<file path="config.mk">
export PLATFORM = asap7
export DESIGN_NAME = axi3_interconnect
export DESIGN_NICKNAME = d
export VERILOG_FILES = /design/src/rtl/axi3_ic_pkg.sv /design/src/rtl/axi3_ic_slave_port.sv /design/src/rtl/axi3_interconnect.sv
export SDC_FILE = /design/constraint.sdc
export NUM_CORES = 1
export LEC_CHECK = 0
export ABC_AREA = 1
export BUFFER_PORTS_ARGS = -buffer_cell BUFx4_ASAP7_75t_R
export CAP_MARGIN = 20
export CORE_MARGIN = 1.2
export CORE_UTILIZATION = 40
export CORNER = TC
export CTS_CLUSTER_DIAMETER = 10
export DETAILED_ROUTE_END_ITERATION = 16
export PLACE_DENSITY = 0.91
export SLEW_MARGIN = 40
export SYNTH_ARGS = -nofsm -noshare
export SYNTH_HDL_FRONTEND = slang
export SYNTH_SLANG_ARGS = --single-unit
</file>
<file path="constraint.sdc">
# times in ps, capacitances in fF
create_clock -name ACLK -period 300 [get_ports ACLK]
set_clock_uncertainty 5 [all_clocks]
set_input_delay 15 -clock ACLK [delete_from_list [all_inputs] [get_ports ACLK]]
set_output_delay 15 -clock ACLK [all_outputs]
set_load 2 [all_outputs]
</file>
<file path="src/rtl/axi3_ic_pkg.sv">
// Shared definitions for the two-master AXI3 write-path crossbar:
// address map, response codes, slave-port FSM states and the address decoder.
// Optional feature macro: AXI3_IC_DECERR_EN (unmapped regions go to an internal
// DECERR slave instead of aliasing on AWADDR[28]).
package axi3_ic_pkg;

   localparam logic [3:0] S0_REGION = 4'h0;
   localparam logic [3:0] S1_REGION = 4'h1;

   localparam logic [1:0] OKAY   = 2'b00;
   localparam logic [1:0] DECERR = 2'b11;

   localparam logic [1:0] TGT_S0  = 2'd0;
   localparam logic [1:0] TGT_S1  = 2'd1;
   localparam logic [1:0] TGT_DEF = 2'd2;

   typedef enum logic [1:0] {
      PORT_IDLE = 2'd0,
      PORT_ADDR = 2'd1,
      PORT_DATA = 2'd2,
      PORT_RESP = 2'd3
   } port_state_t;

   // Maps a write address to the index of the slave port that serves it.
   function automatic logic [1:0] decode_target(input logic [31:0] addr);
`ifdef AXI3_IC_DECERR_EN
      if (addr[31:28] == S0_REGION)      decode_target = TGT_S0;
      else if (addr[31:28] == S1_REGION) decode_target = TGT_S1;
      else                               decode_target = TGT_DEF;
`else
      decode_target = addr[28] ? TGT_S1 : TGT_S0;
`endif
   endfunction

endpackage

</file>
<file path="src/rtl/axi3_ic_slave_port.sv">
// One slave port of the crossbar: round-robin arbiter between the two masters,
// the IDLE/ADDR/DATA/RESP transaction FSM and the master-to-slave muxes.
// Slave-to-master return muxing is done by the top using owner/busy.
module axi3_ic_slave_port
   import axi3_ic_pkg::*;
(
   input  logic             clk,
   input  logic             rst_n,
   input  logic [1:0]       req,
   input  logic [1:0][31:0] m_awaddr,
   input  logic [1:0][3:0]  m_awlen,
   input  logic [1:0][2:0]  m_awsize,
   input  logic [1:0][1:0]  m_awburst,
   input  logic [1:0]       m_awvalid,
   input  logic [1:0][31:0] m_wdata,
   input  logic [1:0][3:0]  m_wstrb,
   input  logic [1:0]       m_wlast,
   input  logic [1:0]       m_wvalid,
   input  logic [1:0]       m_bready,
   output logic [31:0]      s_awaddr,
   output logic [3:0]       s_awlen,
   output logic [2:0]       s_awsize,
   output logic [1:0]       s_awburst,
   output logic             s_awvalid,
   input  logic             s_awready,
   output logic [31:0]      s_wdata,
   output logic [3:0]       s_wstrb,
   output logic             s_wlast,
   output logic             s_wvalid,
   input  logic             s_wready,
   input  logic [1:0]       s_bresp,
   input  logic             s_bvalid,
   output logic             s_bready,
   output logic             owner,
   output logic             busy,
   output logic             aw_ready,
   output logic             w_ready,
   output logic             b_valid,
   output logic [1:0]       b_resp
);

   port_state_t state;
   logic        winner;

   // Round-robin pick: owner still holds the last grantee after release, so on
   // contention the other master wins; reset value 1 makes M0 win first.
   always_comb begin
      winner = (req == 2'b11) ? ~owner : req[1];
   end

   // Transaction FSM; the grant is registered on leaving IDLE.
   always_ff @(posedge clk or negedge rst_n) begin
      if (!rst_n) begin
         state <= PORT_IDLE;
         owner <= 1'b1;
      end else begin
         case (state)
            PORT_IDLE: if (|req) begin
               owner <= winner;
               state <= PORT_ADDR;
            end
            PORT_ADDR: if (m_awvalid[owner] && s_awready) state <= PORT_DATA;
            PORT_DATA: if (m_wvalid[owner] && s_wready && m_wlast[owner]) state <= PORT_RESP;
            PORT_RESP: if (s_bvalid && m_bready[owner]) state <= PORT_IDLE;
            default:   state <= PORT_IDLE;
         endcase
      end
   end

   // Forward the owner's channels only in the phase that uses them; zero otherwise.
   always_comb begin
      busy      = (state != PORT_IDLE);
      s_awaddr  = '0;
      s_awlen   = '0;
      s_awsize  = '0;
      s_awburst = '0;
      s_awvalid = 1'b0;
      s_wdata   = '0;
      s_wstrb   = '0;
      s_wlast   = 1'b0;
      s_wvalid  = 1'b0;
      s_bready  = 1'b0;
      aw_ready  = 1'b0;
      w_ready   = 1'b0;
      b_valid   = 1'b0;
      b_resp    = '0;
      if (busy) begin
         s_awaddr  = m_awaddr[owner];
         s_awlen   = m_awlen[owner];
         s_awsize  = m_awsize[owner];
         s_awburst = m_awburst[owner];
      end
      if (state == PORT_ADDR) begin
         s_awvalid = m_awvalid[owner];
         aw_ready  = s_awready;
      end
      if (state == PORT_DATA) begin
         s_wdata  = m_wdata[owner];
         s_wstrb  = m_wstrb[owner];
         s_wlast  = m_wlast[owner];
         s_wvalid = m_wvalid[owner];
         w_ready  = s_wready;
      end
      if (state == PORT_RESP) begin
         s_bready = m_bready[owner];
         b_valid  = s_bvalid;
         b_resp   = s_bresp;
      end
   end

endmodule

</file>
<file path="src/rtl/axi3_interconnect.sv">
// Two-master / two-slave AXI3 write-path crossbar (AW, W, B only).
// Each slave has its own port FSM so independent slaves run concurrently.
// Optional feature macro: AXI3_IC_DECERR_EN adds a third port backed by an
// internal default slave that answers every unmapped write with DECERR.
module axi3_interconnect
   import axi3_ic_pkg::*;
(
   input  logic        ACLK,
   input  logic        ARESETn,
   input  logic [31:0] M0_AWADDR,
   input  logic [3:0]  M0_AWLEN,
   input  logic [2:0]  M0_AWSIZE,
   input  logic [1:0]  M0_AWBURST,
   input  logic        M0_AWVALID,
   output logic        M0_AWREADY,
   input  logic [31:0] M0_WDATA,
   input  logic [3:0]  M0_WSTRB,
   input  logic        M0_WLAST,
   input  logic        M0_WVALID,
   output logic        M0_WREADY,
   output logic [1:0]  M0_BRESP,
   output logic        M0_BVALID,
   input  logic        M0_BREADY,
   input  logic [31:0] M1_AWADDR,
   input  logic [3:0]  M1_AWLEN,
   input  logic [2:0]  M1_AWSIZE,
   input  logic [1:0]  M1_AWBURST,
   input  logic        M1_AWVALID,
   output logic        M1_AWREADY,
   input  logic [31:0] M1_WDATA,
   input  logic [3:0]  M1_WSTRB,
   input  logic        M1_WLAST,
   input  logic        M1_WVALID,
   output logic        M1_WREADY,
   output logic [1:0]  M1_BRESP,
   output logic        M1_BVALID,
   input  logic        M1_BREADY,
   output logic [31:0] S0_AWADDR,
   output logic [3:0]  S0_AWLEN,
   output logic [2:0]  S0_AWSIZE,
   output logic [1:0]  S0_AWBURST,
   output logic        S0_AWVALID,
   input  logic        S0_AWREADY,
   output logic [31:0] S0_WDATA,
   output logic [3:0]  S0_WSTRB,
   output logic        S0_WLAST,
   output logic        S0_WVALID,
   input  logic        S0_WREADY,
   input  logic [1:0]  S0_BRESP,
   input  logic        S0_BVALID,
   output logic        S0_BREADY,
   output logic [31:0] S1_AWADDR,
   output logic [3:0]  S1_AWLEN,
   output logic [2:0]  S1_AWSIZE,
   output logic [1:0]  S1_AWBURST,
   output logic        S1_AWVALID,
   input  logic        S1_AWREADY,
   output logic [31:0] S1_WDATA,
   output logic [3:0]  S1_WSTRB,
   output logic        S1_WLAST,
   output logic        S1_WVALID,
   input  logic        S1_WREADY,
   input  logic [1:0]  S1_BRESP,
   input  logic        S1_BVALID,
   output logic        S1_BREADY
);

`ifdef AXI3_IC_DECERR_EN
   localparam int NPORT = 3;
`else
   localparam int NPORT = 2;
`endif

   logic [1:0][31:0] m_awaddr;
   logic [1:0][3:0]  m_awlen;
   logic [1:0][2:0]  m_awsize;
   logic [1:0][1:0]  m_awburst;
   logic [1:0]       m_awvalid;
   logic [1:0][31:0] m_wdata;
   logic [1:0][3:0]  m_wstrb;
   logic [1:0]       m_wlast;
   logic [1:0]       m_wvalid;
   logic [1:0]       m_bready;
   logic [1:0]       m_busy;
   logic [1:0]       m_awready;
   logic [1:0]       m_wready;
   logic [1:0]       m_bvalid;
   logic [1:0][1:0]  m_bresp;

   logic [1:0]  req       [NPORT];
   logic [31:0] s_awaddr  [NPORT];
   logic [3:0]  s_awlen   [NPORT];
   logic [2:0]  s_awsize  [NPORT];
   logic [1:0]  s_awburst [NPORT];
   logic        s_awvalid [NPORT];
   logic        s_awready [NPORT];
   logic [31:0] s_wdata   [NPORT];
   logic [3:0]  s_wstrb   [NPORT];
   logic        s_wlast   [NPORT];
   logic        s_wvalid  [NPORT];
   logic        s_wready  [NPORT];
   logic [1:0]  s_bresp   [NPORT];
   logic        s_bvalid  [NPORT];
   logic        s_bready  [NPORT];
   logic        owner     [NPORT];
   logic        busy      [NPORT];
   logic        aw_ready  [NPORT];
   logic        w_ready   [NPORT];
   logic        b_valid   [NPORT];
   logic [1:0]  b_resp    [NPORT];

   assign m_awaddr  = {M1_AWADDR,  M0_AWADDR};
   assign m_awlen   = {M1_AWLEN,   M0_AWLEN};
   assign m_awsize  = {M1_AWSIZE,  M0_AWSIZE};
   assign m_awburst = {M1_AWBURST, M0_AWBURST};
   assign m_awvalid = {M1_AWVALID, M0_AWVALID};
   assign m_wdata   = {M1_WDATA,   M0_WDATA};
   assign m_wstrb   = {M1_WSTRB,   M0_WSTRB};
   assign m_wlast   = {M1_WLAST,   M0_WLAST};
   assign m_wvalid  = {M1_WVALID,  M0_WVALID};
   assign m_bready  = {M1_BREADY,  M0_BREADY};

   assign s_awready[0] = S0_AWREADY;
   assign s_wready[0]  = S0_WREADY;
   assign s_bresp[0]   = S0_BRESP;
   assign s_bvalid[0]  = S0_BVALID;
   assign s_awready[1] = S1_AWREADY;
   assign s_wready[1]  = S1_WREADY;
   assign s_bresp[1]   = S1_BRESP;
   assign s_bvalid[1]  = S1_BVALID;
`ifdef AXI3_IC_DECERR_EN
   // Default slave: always ready; its response is only visible once the port
   // reaches RESP, so a constant DECERR with BVALID high is sufficient.
   assign s_awready[2] = 1'b1;
   assign s_wready[2]  = 1'b1;
   assign s_bresp[2]   = DECERR;
   assign s_bvalid[2]  = 1'b1;
`endif

   // A master that already owns a port cannot start a second write elsewhere.
   always_comb begin
      m_busy = '0;
      for (int k = 0; k < NPORT; k++) begin
         if (busy[k]) m_busy[owner[k]] = 1'b1;
      end
   end

   // Per-port request vectors from address decode of each master's AWADDR.
   always_comb begin
      for (int k = 0; k < NPORT; k++) begin
         req[k] = '0;
         for (int n = 0; n < 2; n++) begin
            req[k][n] = m_awvalid[n] & ~m_busy[n] & (decode_target(m_awaddr[n]) == 2'(k));
         end
      end
   end

   for (genvar k = 0; k < NPORT; k++) begin : g_port
      axi3_ic_slave_port u_port (
         .clk       (ACLK),
         .rst_n     (ARESETn),
         .req       (req[k]),
         .m_awaddr  (m_awaddr),
         .m_awlen   (m_awlen),
         .m_awsize  (m_awsize),
         .m_awburst (m_awburst),
         .m_awvalid (m_awvalid),
         .m_wdata   (m_wdata),
         .m_wstrb   (m_wstrb),
         .m_wlast   (m_wlast),
         .m_wvalid  (m_wvalid),
         .m_bready  (m_bready),
         .s_awaddr  (s_awaddr[k]),
         .s_awlen   (s_awlen[k]),
         .s_awsize  (s_awsize[k]),
         .s_awburst (s_awburst[k]),
         .s_awvalid (s_awvalid[k]),
         .s_awready (s_awready[k]),
         .s_wdata   (s_wdata[k]),
         .s_wstrb   (s_wstrb[k]),
         .s_wlast   (s_wlast[k]),
         .s_wvalid  (s_wvalid[k]),
         .s_wready  (s_wready[k]),
         .s_bresp   (s_bresp[k]),
         .s_bvalid  (s_bvalid[k]),
         .s_bready  (s_bready[k]),
         .owner     (owner[k]),
         .busy      (busy[k]),
         .aw_ready  (aw_ready[k]),
         .w_ready   (w_ready[k]),
         .b_valid   (b_valid[k]),
         .b_resp    (b_resp[k])
      );
   end

   // Return path: each master sees only the port it currently owns.
   always_comb begin
      m_awready = '0;
      m_wready  = '0;
      m_bvalid  = '0;
      m_bresp   = '0;
      for (int k = 0; k < NPORT; k++) begin
         if (busy[k]) begin
            m_awready[owner[k]] = m_awready[owner[k]] | aw_ready[k];
            m_wready[owner[k]]  = m_wready[owner[k]]  | w_ready[k];
            m_bvalid[owner[k]]  = m_bvalid[owner[k]]  | b_valid[k];
            m_bresp[owner[k]]   = m_bresp[owner[k]]   | b_resp[k];
         end
      end
   end

   assign M0_AWREADY = m_awready[0];
   assign M0_WREADY  = m_wready[0];
   assign M0_BVALID  = m_bvalid[0];
   assign M0_BRESP   = m_bresp[0];
   assign M1_AWREADY = m_awready[1];
   assign M1_WREADY  = m_wready[1];
   assign M1_BVALID  = m_bvalid[1];
   assign M1_BRESP   = m_bresp[1];

   assign S0_AWADDR  = s_awaddr[0];
   assign S0_AWLEN   = s_awlen[0];
   assign S0_AWSIZE  = s_awsize[0];
   assign S0_AWBURST = s_awburst[0];
   assign S0_AWVALID = s_awvalid[0];
   assign S0_WDATA   = s_wdata[0];
   assign S0_WSTRB   = s_wstrb[0];
   assign S0_WLAST   = s_wlast[0];
   assign S0_WVALID  = s_wvalid[0];
   assign S0_BREADY  = s_bready[0];
   assign S1_AWADDR  = s_awaddr[1];
   assign S1_AWLEN   = s_awlen[1];
   assign S1_AWSIZE  = s_awsize[1];
   assign S1_AWBURST = s_awburst[1];
   assign S1_AWVALID = s_awvalid[1];
   assign S1_WDATA   = s_wdata[1];
   assign S1_WSTRB   = s_wstrb[1];
   assign S1_WLAST   = s_wlast[1];
   assign S1_WVALID  = s_wvalid[1];
   assign S1_BREADY  = s_bready[1];

endmodule

</file>
==> results of run 1 <==
-- worst min-delay path, delay by kind of cell --
kind,cells,cell delay (ps)
buffers and inverters,3,62
-- synthesized netlist by cell type, drive strengths merged, types with 2 or more instances --
master,instances
NAND3,6
INV,35
AND3,3
AO21,2
AO22,82
OA21,140
NAND2,35
NOR2,20
OAI21,12
AO31,2
AND2,7
DFFASRHQN,6
AO32,10
AOI21,14
OA211,2
BUF,47
-- repair_timing --
item / in CTS / in global routing
setup endpoints to repair: 99 / 118
cloned: 0 / 2
hold buffers: 2 / 0
setup buffers: 5 / 6
resized for setup: 7 / 17
hold endpoints to repair: 6 / 0
-- registers in the layout (all words and copies together) (netlist names) --
| register | count |
|---|---|
| g_port.u_port.owner | 2 |
| g_port.u_port.state | 4 |
-- layer usage --
layer | wire length [um] | global-route usage, %
M6 | 0 | 0
M7 | 0 | 0
M2 | 658 | 28.8
M4 | 323 | 7.04
M5 | 307 | 9.94
M3 | 1010 | 28.2
-- power by group through the flow --
stage / Sequential, mW / Combinational, mW / Clock [mW]
2_1_floorplan: 0.0495 / 1.05 / 0
3_3_place_gp: 0.0626 / 1.64 / 0
3_5_place_dp: 0.0638 / 1.65 / 0
4_1_cts: 0.0595 / 1.68 / 0.0191
5_1_grt: 0.0603 / 1.78 / 0.0212
6_report: 0.0595 / 1.73 / 0.0195
-- kinds of logic after synthesis --
family,count (synthesis),synth area share (%)
AOI/OAI and AO/OA,265,67.7
DFF,6,4.99
buffers and inverters,82,11.8
other,1,0.0960
and+or+nand+nor,73,15.4
-- per-stage QoR --
| stage | power (mW) | TNS, ps | instances | cell area (um^2) | hold slack (ps) |
|---|---|---|---|---|---|
| global placement | 1.70 | 0 | 824 | 81.3 | 10.6 |
| detailed placement | 1.72 | 0 | 824 | 81.3 | 10.8 |
| CTS | 1.76 | 0 | 834 | 82.2 | 4.80 |
| global route | 1.87 | -98.2 | 842 | 83.4 | 2.76 |
| floorplan | 1.09 | 0 | 432 | 45.8 | -16.7 |
| finish | 1.81 | 0 | 842 | 83.4 | 5.15 |
-- cell type report --
| class | instances | area, um^2 |
|---|---|---|
| clock buffer | 3 | 0.219 |
| tap | 76 | 2.22 |
| fill | 536 | 25.2 |
| sequential | 6 | 2.27 |
| inverter | 35 | 1.63 |
| tie | 6 | 0.262 |
| multi-input combinational | 338 | 38.0 |
| timing repair buffer | 378 | 38.8 |
-- how the worst min path moves through the flow --
| stage | to | slack (ps) | depth (start not counted) |
|---|---|---|---|
| after CTS | g_port[1].u_port.state[0] | 5 | 3 |
| final | g_port[1].u_port.state[0] | 5 | 3 |
| after detailed placement | g_port[1].u_port.state[0] | 11 | 1 |
| after floorplan | g_port[0].u_port.owner | -17 | 0 |
| after global placement | g_port[1].u_port.state[1] | 11 | 1 |
| after global routing | g_port[1].u_port.state[0] | 3 | 3 |
==> results.cfg, run 1 <==
[power_and_ir_drop]
power.static_leakage_nw = 89.7
power_frac_comb_pct = 95.6
p_per_area_mw_per_mm2 = 21700
p_sw_mw = 0.823
vdd_drop_max_mv = 11.8
seqPwrFrac_pct = 3.3
p_int_mw = 0.983
pwr-share-clk_pct = 1.1
power_switching_share_pct = 45.6

[setup_path]
cp_top_family = buffers and inverters
worst-path-buf-inv = 3
startpoint = g_port[1].u_port.state[0]
critPathKind = flop to primary output
path_depth = 6
start_kind = flop
path_cells = INVx1 -> NOR2x1 -> BUFx6f -> OA21x2 -> OA21x2 -> BUFx4
rr_endpoint = g_port[1].u_port.state[1]
arrival_ps = 280
critical_path.slowest_cell = DFFASRHQNx1
rrSetupSlack_ps = 25
cpMostUsedCell = OA21x2
crit_end = S1_WDATA[2]
crit_fanout = 37
worstSetupEndpointType = primary output
r2r-start = g_port[0].u_port.owner
max_stage_delay_ps = 71
cp.required_ps = 280
rr_worst_depth = 8

[drt]
viasPerCell = 7.48
drt_iter0_drc = 143
vias = 6297
drc = 0
wirelength_um = 2300
postRouteAntennaNets = 0
first_pass_iters = 4
avgRoutedWirePerCell_um = 2.73

[yosys]
netlist_area_um2 = 45.5
synth_flop_cell = DFFASRHQNx1
synth.area.top_cells = OA21x2 31%, AO22x2 13%, AO22x1 12%, NAND2x1 6.5%, BUFx2 5.4%
synth_top_area_share_pct = 31.4
synth_seq_area_share_pct = 4.99
ys_seq_elements = 6
synth.largest_area_cell = OA21x2
synth_warnings = 1
synth_cell_type_count = 28
async_flop_share_pct = 100
netlist_instances = 427
syn_area_per_cell_um2 = 0.107

[hold_path]
hold_path.class = input pin to asynchronous set/reset pin

[placed_design]
port_buffers = 345
gp_congestion = 0.610
dp_hpwl_um = 1900
preCtsSetupSlack_ps = 25.2

[cells_and_area]
final_common_cell = BUFx4
layout.cells.most_common_list = 346 x BUFx4, 140 x OA21x2, 42 x AO22x2, 40 x AO22x1, 33 x NAND2x1
syn_to_final_growth_pct = 83.0
final_core_util_pct = 76.8
finalNetCount = 942
drive_above_1_share_pct = 76.0
n_antenna_cell = 0

[global_route]
grt_first_pass_wirelength_um = 3230
globalRouteTotalUtil_pct = 15.0
grt_pass1_vias = 5940
grt_overflow = 0
grt_start_max_net_pins = 42

[sta]
maxSlewViolCount = 0
final.setup.worst_slack_ps = 0.463
period_minus_slack_ps = 300
rsz0062_at_grt = yes
timing_worst_slew_pin_value_ps = 122
post-route-period-util_pct = 99.8
finalSetupViolCount = 0
fmax_mhz = 3340
final_hold_viol_count = 0
slew_headroom_pct = 61.9

[floorplanning]
start_util_pct = 41.9
die_h_um = 13.1
coreArea_um2 = 109
fp.dieW_um = 13.1
ios = 346
dieArea_um2 = 171
num_rows = 38

[clocking]
cts_made_buffers = 3
clk_pin_slew_ps = 14
clockRootBuffer = BUFx2
clk_latency_ps = 38
cts_htree_levels = 1
cts_buffer_depth = 2
cts_tree = done
cts_sinks = 6

[status]
status = finished, final reports clean

[job]
drv_cap = 0
Note: power is estimated with default switching activity, not from simulation.
==> run 2, diff against run 1 <==
--- a/config.mk
+++ b/config.mk
@@ -5,14 +5,15 @@
 export SDC_FILE = /design/constraint.sdc
 export NUM_CORES = 1
 export LEC_CHECK = 0
-export ABC_AREA = 1
+export ABC_AREA = 0
 export BUFFER_PORTS_ARGS = -buffer_cell BUFx4_ASAP7_75t_R
 export CAP_MARGIN = 20
 export CORE_MARGIN = 1.2
-export CORE_UTILIZATION = 40
+export CORE_UTILIZATION = 41
 export CORNER = TC
 export CTS_CLUSTER_DIAMETER = 10
 export DETAILED_ROUTE_END_ITERATION = 16
+export MAX_ROUTING_LAYER = M5
 export PLACE_DENSITY = 0.91
 export SLEW_MARGIN = 40
 export SYNTH_ARGS = -nofsm -noshare
==> run 2 against run 1 <==
Effect of this change: the flow now finishes with violations (negative setup slack); wire length fell by 3.4%; die area rose by 5.3%; combinational power fell by 9%; sequential share of layout area fell by 0.14 points; final area rose by 5.6%; synthesized area rose by 9.1%; synthesized cell count rose by 23%; via count rose by 0.95%; clock-buffer cell count did not move; global-route usage rose by 3.0 points; first-iteration DRC count fell by 11%; critical path type unchanged; highest routed layer unchanged.
==> results.cfg, run 2 <==
[clocking]
cts_sinks = 6
cts_buffer_depth = 2
clk_latency_ps = 46
cts_tree = done
cts_htree_levels = 1
cts_made_buffers = 3
clockRootBuffer = BUFx4
clk_pin_slew_ps = 11

[status]
violations = negative setup slack
status = finished, violations left

[cells_and_area]
regMostFlops = g_port.u_port.state
finalNetCount = 1038
layout.cells.most_common_list = 349 x BUFx4, 243 x AND2x2, 122 x AO21x1, 41 x AO22x1, 17 x BUFx3
syn_to_final_growth_pct = 77.0
drive_above_1_share_pct = 74.7
largest_reg_flops = 4
nFillCells = 615
n_antenna_cell = 0
reg.largest.list = g_port.u_port.state x4, g_port.u_port.owner x2
final_core_util_pct = 74.3
final_common_cell = BUFx4

[placed_design]
gp_congestion = 0.638
port_buffers = 345
dp_hpwl_um = 1820
preCtsSetupSlack_ps = 16.6

[floorplanning]
fp.dieW_um = 13.4
dieArea_um2 = 180
coreArea_um2 = 118
die_h_um = 13.4
ios = 346
num_rows = 40
start_util_pct = 42.0

[sta]
finalSetupViolCount = 4
rsz0062_at_grt = yes
final.setup.worst_slack_ps = -0.975
fmax_mhz = 3320
hold-worst-slack_ps = 12.4
maxSlewViolCount = 0
period_minus_slack_ps = 301
slew_headroom_pct = 81.0
tns_ps = -1.53
post-route-period-util_pct = 100
timing_worst_slew_pin_value_ps = 60.7
final_hold_viol_count = 0

[yosys]
netlist_instances = 526
syn_area_per_cell_um2 = 0.0945
synth.area.top_cells = AND2x2 43%, AO21x1 21%, AO22x1 11%, BUFx2 6.9%, DFFASRHQNx1 4.6%
ys_seq_elements = 6
synth_cell_type_count = 30
synth.most_common_cell = AND2x2
netlist_area_um2 = 49.7
synth_seq_area_share_pct = 4.58
synth_warnings = 1
synth_common_cells = 245 x AND2x2, 122 x AO21x1, 47 x BUFx2
async_flop_share_pct = 100
synth.largest_area_cell = AND2x2
synth_flop_cell = DFFASRHQNx1
synth_top_area_share_pct = 43.1

[setup_path]
crit_fanout = 40
worstSetupEndpointType = primary output
critPathKind = flop to primary output
arrival_ps = 281
path_cells = BUFx3 -> INVx4 -> BUFx10 -> AO21x1 -> AND2x2 -> BUFx4
cp_top_family = buffers and inverters
cp.required_ps = 280
critical_path.slowest_cell = DFFASRHQNx1
max_stage_delay_ps = 74
worst-path-buf-inv = 4
start_kind = flop

[drt]
first_pass_iters = 3
avgRoutedWirePerCell_um = 2.36
postRouteAntennaNets = 0
drt_iter0_drc = 127
wirelength_um = 2220
vias = 6357
viasPerCell = 6.75
drc = 0

[hold_path]
hold_path.class = input pin to flop

[global_route]
grt_pass1_vias = 6136
grt_start_max_net_pins = 88
grt_overflow = 0
grt_first_pass_wirelength_um = 3230
globalRouteTotalUtil_pct = 18.0

[power_and_ir_drop]
p_per_area_mw_per_mm2 = 18900
vdd_drop_max_mv = 9.48
total_power_mw = 1.66
power.static_leakage_nw = 97.6

[job]
drv_cap = 0
## run 2: cell count changes in the layout (fill, tap and decap cells not counted), moves of 11 or more
cell / previous run / this run
NOR2x1: 19 / 5
INVx1: 31 / 6
AO22x2: 42 / 0
NAND2x1: 33 / 4
AO21x1: 1 / 122
AND2x2: 7 / 243
OAI21x1: 12 / 1
AOI21x1: 14 / 2
OA21x2: 140 / 5
## run 2: final cells by class
type,count,area [um^2],area share (%)
Multi-Input combinational cell,460,43.2,49.1
Timing Repair Buffer,378,39.1,44.4
Tie cell,6,0.262,0.298
Inverter,8,0.423,0.481
Tap cell,80,2.33,2.65
Timing Repair inverter,1,0.0583,0.0663
Sequential cell,6,2.27,2.58
Clock buffer,3,0.306,0.348
## run 2: stage by stage
| stage | instances | instance area [um^2] |
|---|---|---|
| finish | 942 | 88.0 |
| detailed placement | 921 | 85.4 |
| CTS | 929 | 86.5 |
| global route | 942 | 88.0 |
| floorplan | 531 | 49.9 |
| global placement | 921 | 85.4 |
## run 2: power by group
part | switching (mW) | internal (mW)
clock network | 0.00945 | 0.0178
registers | 0.0128 | 0.0395
logic | 0.662 | 0.921
## run 2: path summary, 6_finish.rpt
path,from,end,slack (ps),cells past startpoint
min in group asynchronous,ARESETn,g_port[0].u_port.state[0],13,4
worst min-delay path,M1_AWADDR[28],g_port[0].u_port.owner,12,4
max in group asynchronous,ARESETn,g_port[0].u_port.owner,247,4
worst min register to register,g_port[0].u_port.state[0],g_port[0].u_port.state[0],75,2
worst max-delay path,g_port[0].u_port.owner,S0_AWADDR[22],-1,6
worst max register to register,g_port[0].u_port.owner,g_port[1].u_port.state[0],14,7
## run 2: routing by layer
metal | track usage (%) | routed length (um)
M5 | 5.66 | 179
M2 | 27.4 | 709
M7 | - | 0
M6 | - | 0
M3 | 26.9 | 997
M4 | 7.73 | 332
## run 2: what timing repair did
| item | CTS | global route |
|---|---|---|
| hold endpoints to repair | 6 | 0 |
| gates resized for setup | 12 | 9 |
| hold buffers | 3 | 0 |
| setup buffers | 2 | 10 |
| pin swaps | 0 | 1 |
| setup endpoints to repair | 117 | 152 |
| cloned | 0 | 3 |
## run 2: kinds of logic (layout without fill, tap and decap cells)
kind of cell,count (synthesis),in the layout,share of synthesized area (%)
simple gates,272,272,48.2
buf+inv,59,390,8.62
flops,6,6,4.58
xor+xnor,2,2,0.645
other cells,1,6,0.0880
compound gates,186,186,37.9
## run 2: worst register-to-register path, stage delays in order (launching register included)
cell	delay, ps
DFFASRHQNx1	74
BUFx3	31
BUFx3	19
INVx2	19
OA211x2	41
OR3x1	31
OA211x2	36
AO21x2	26
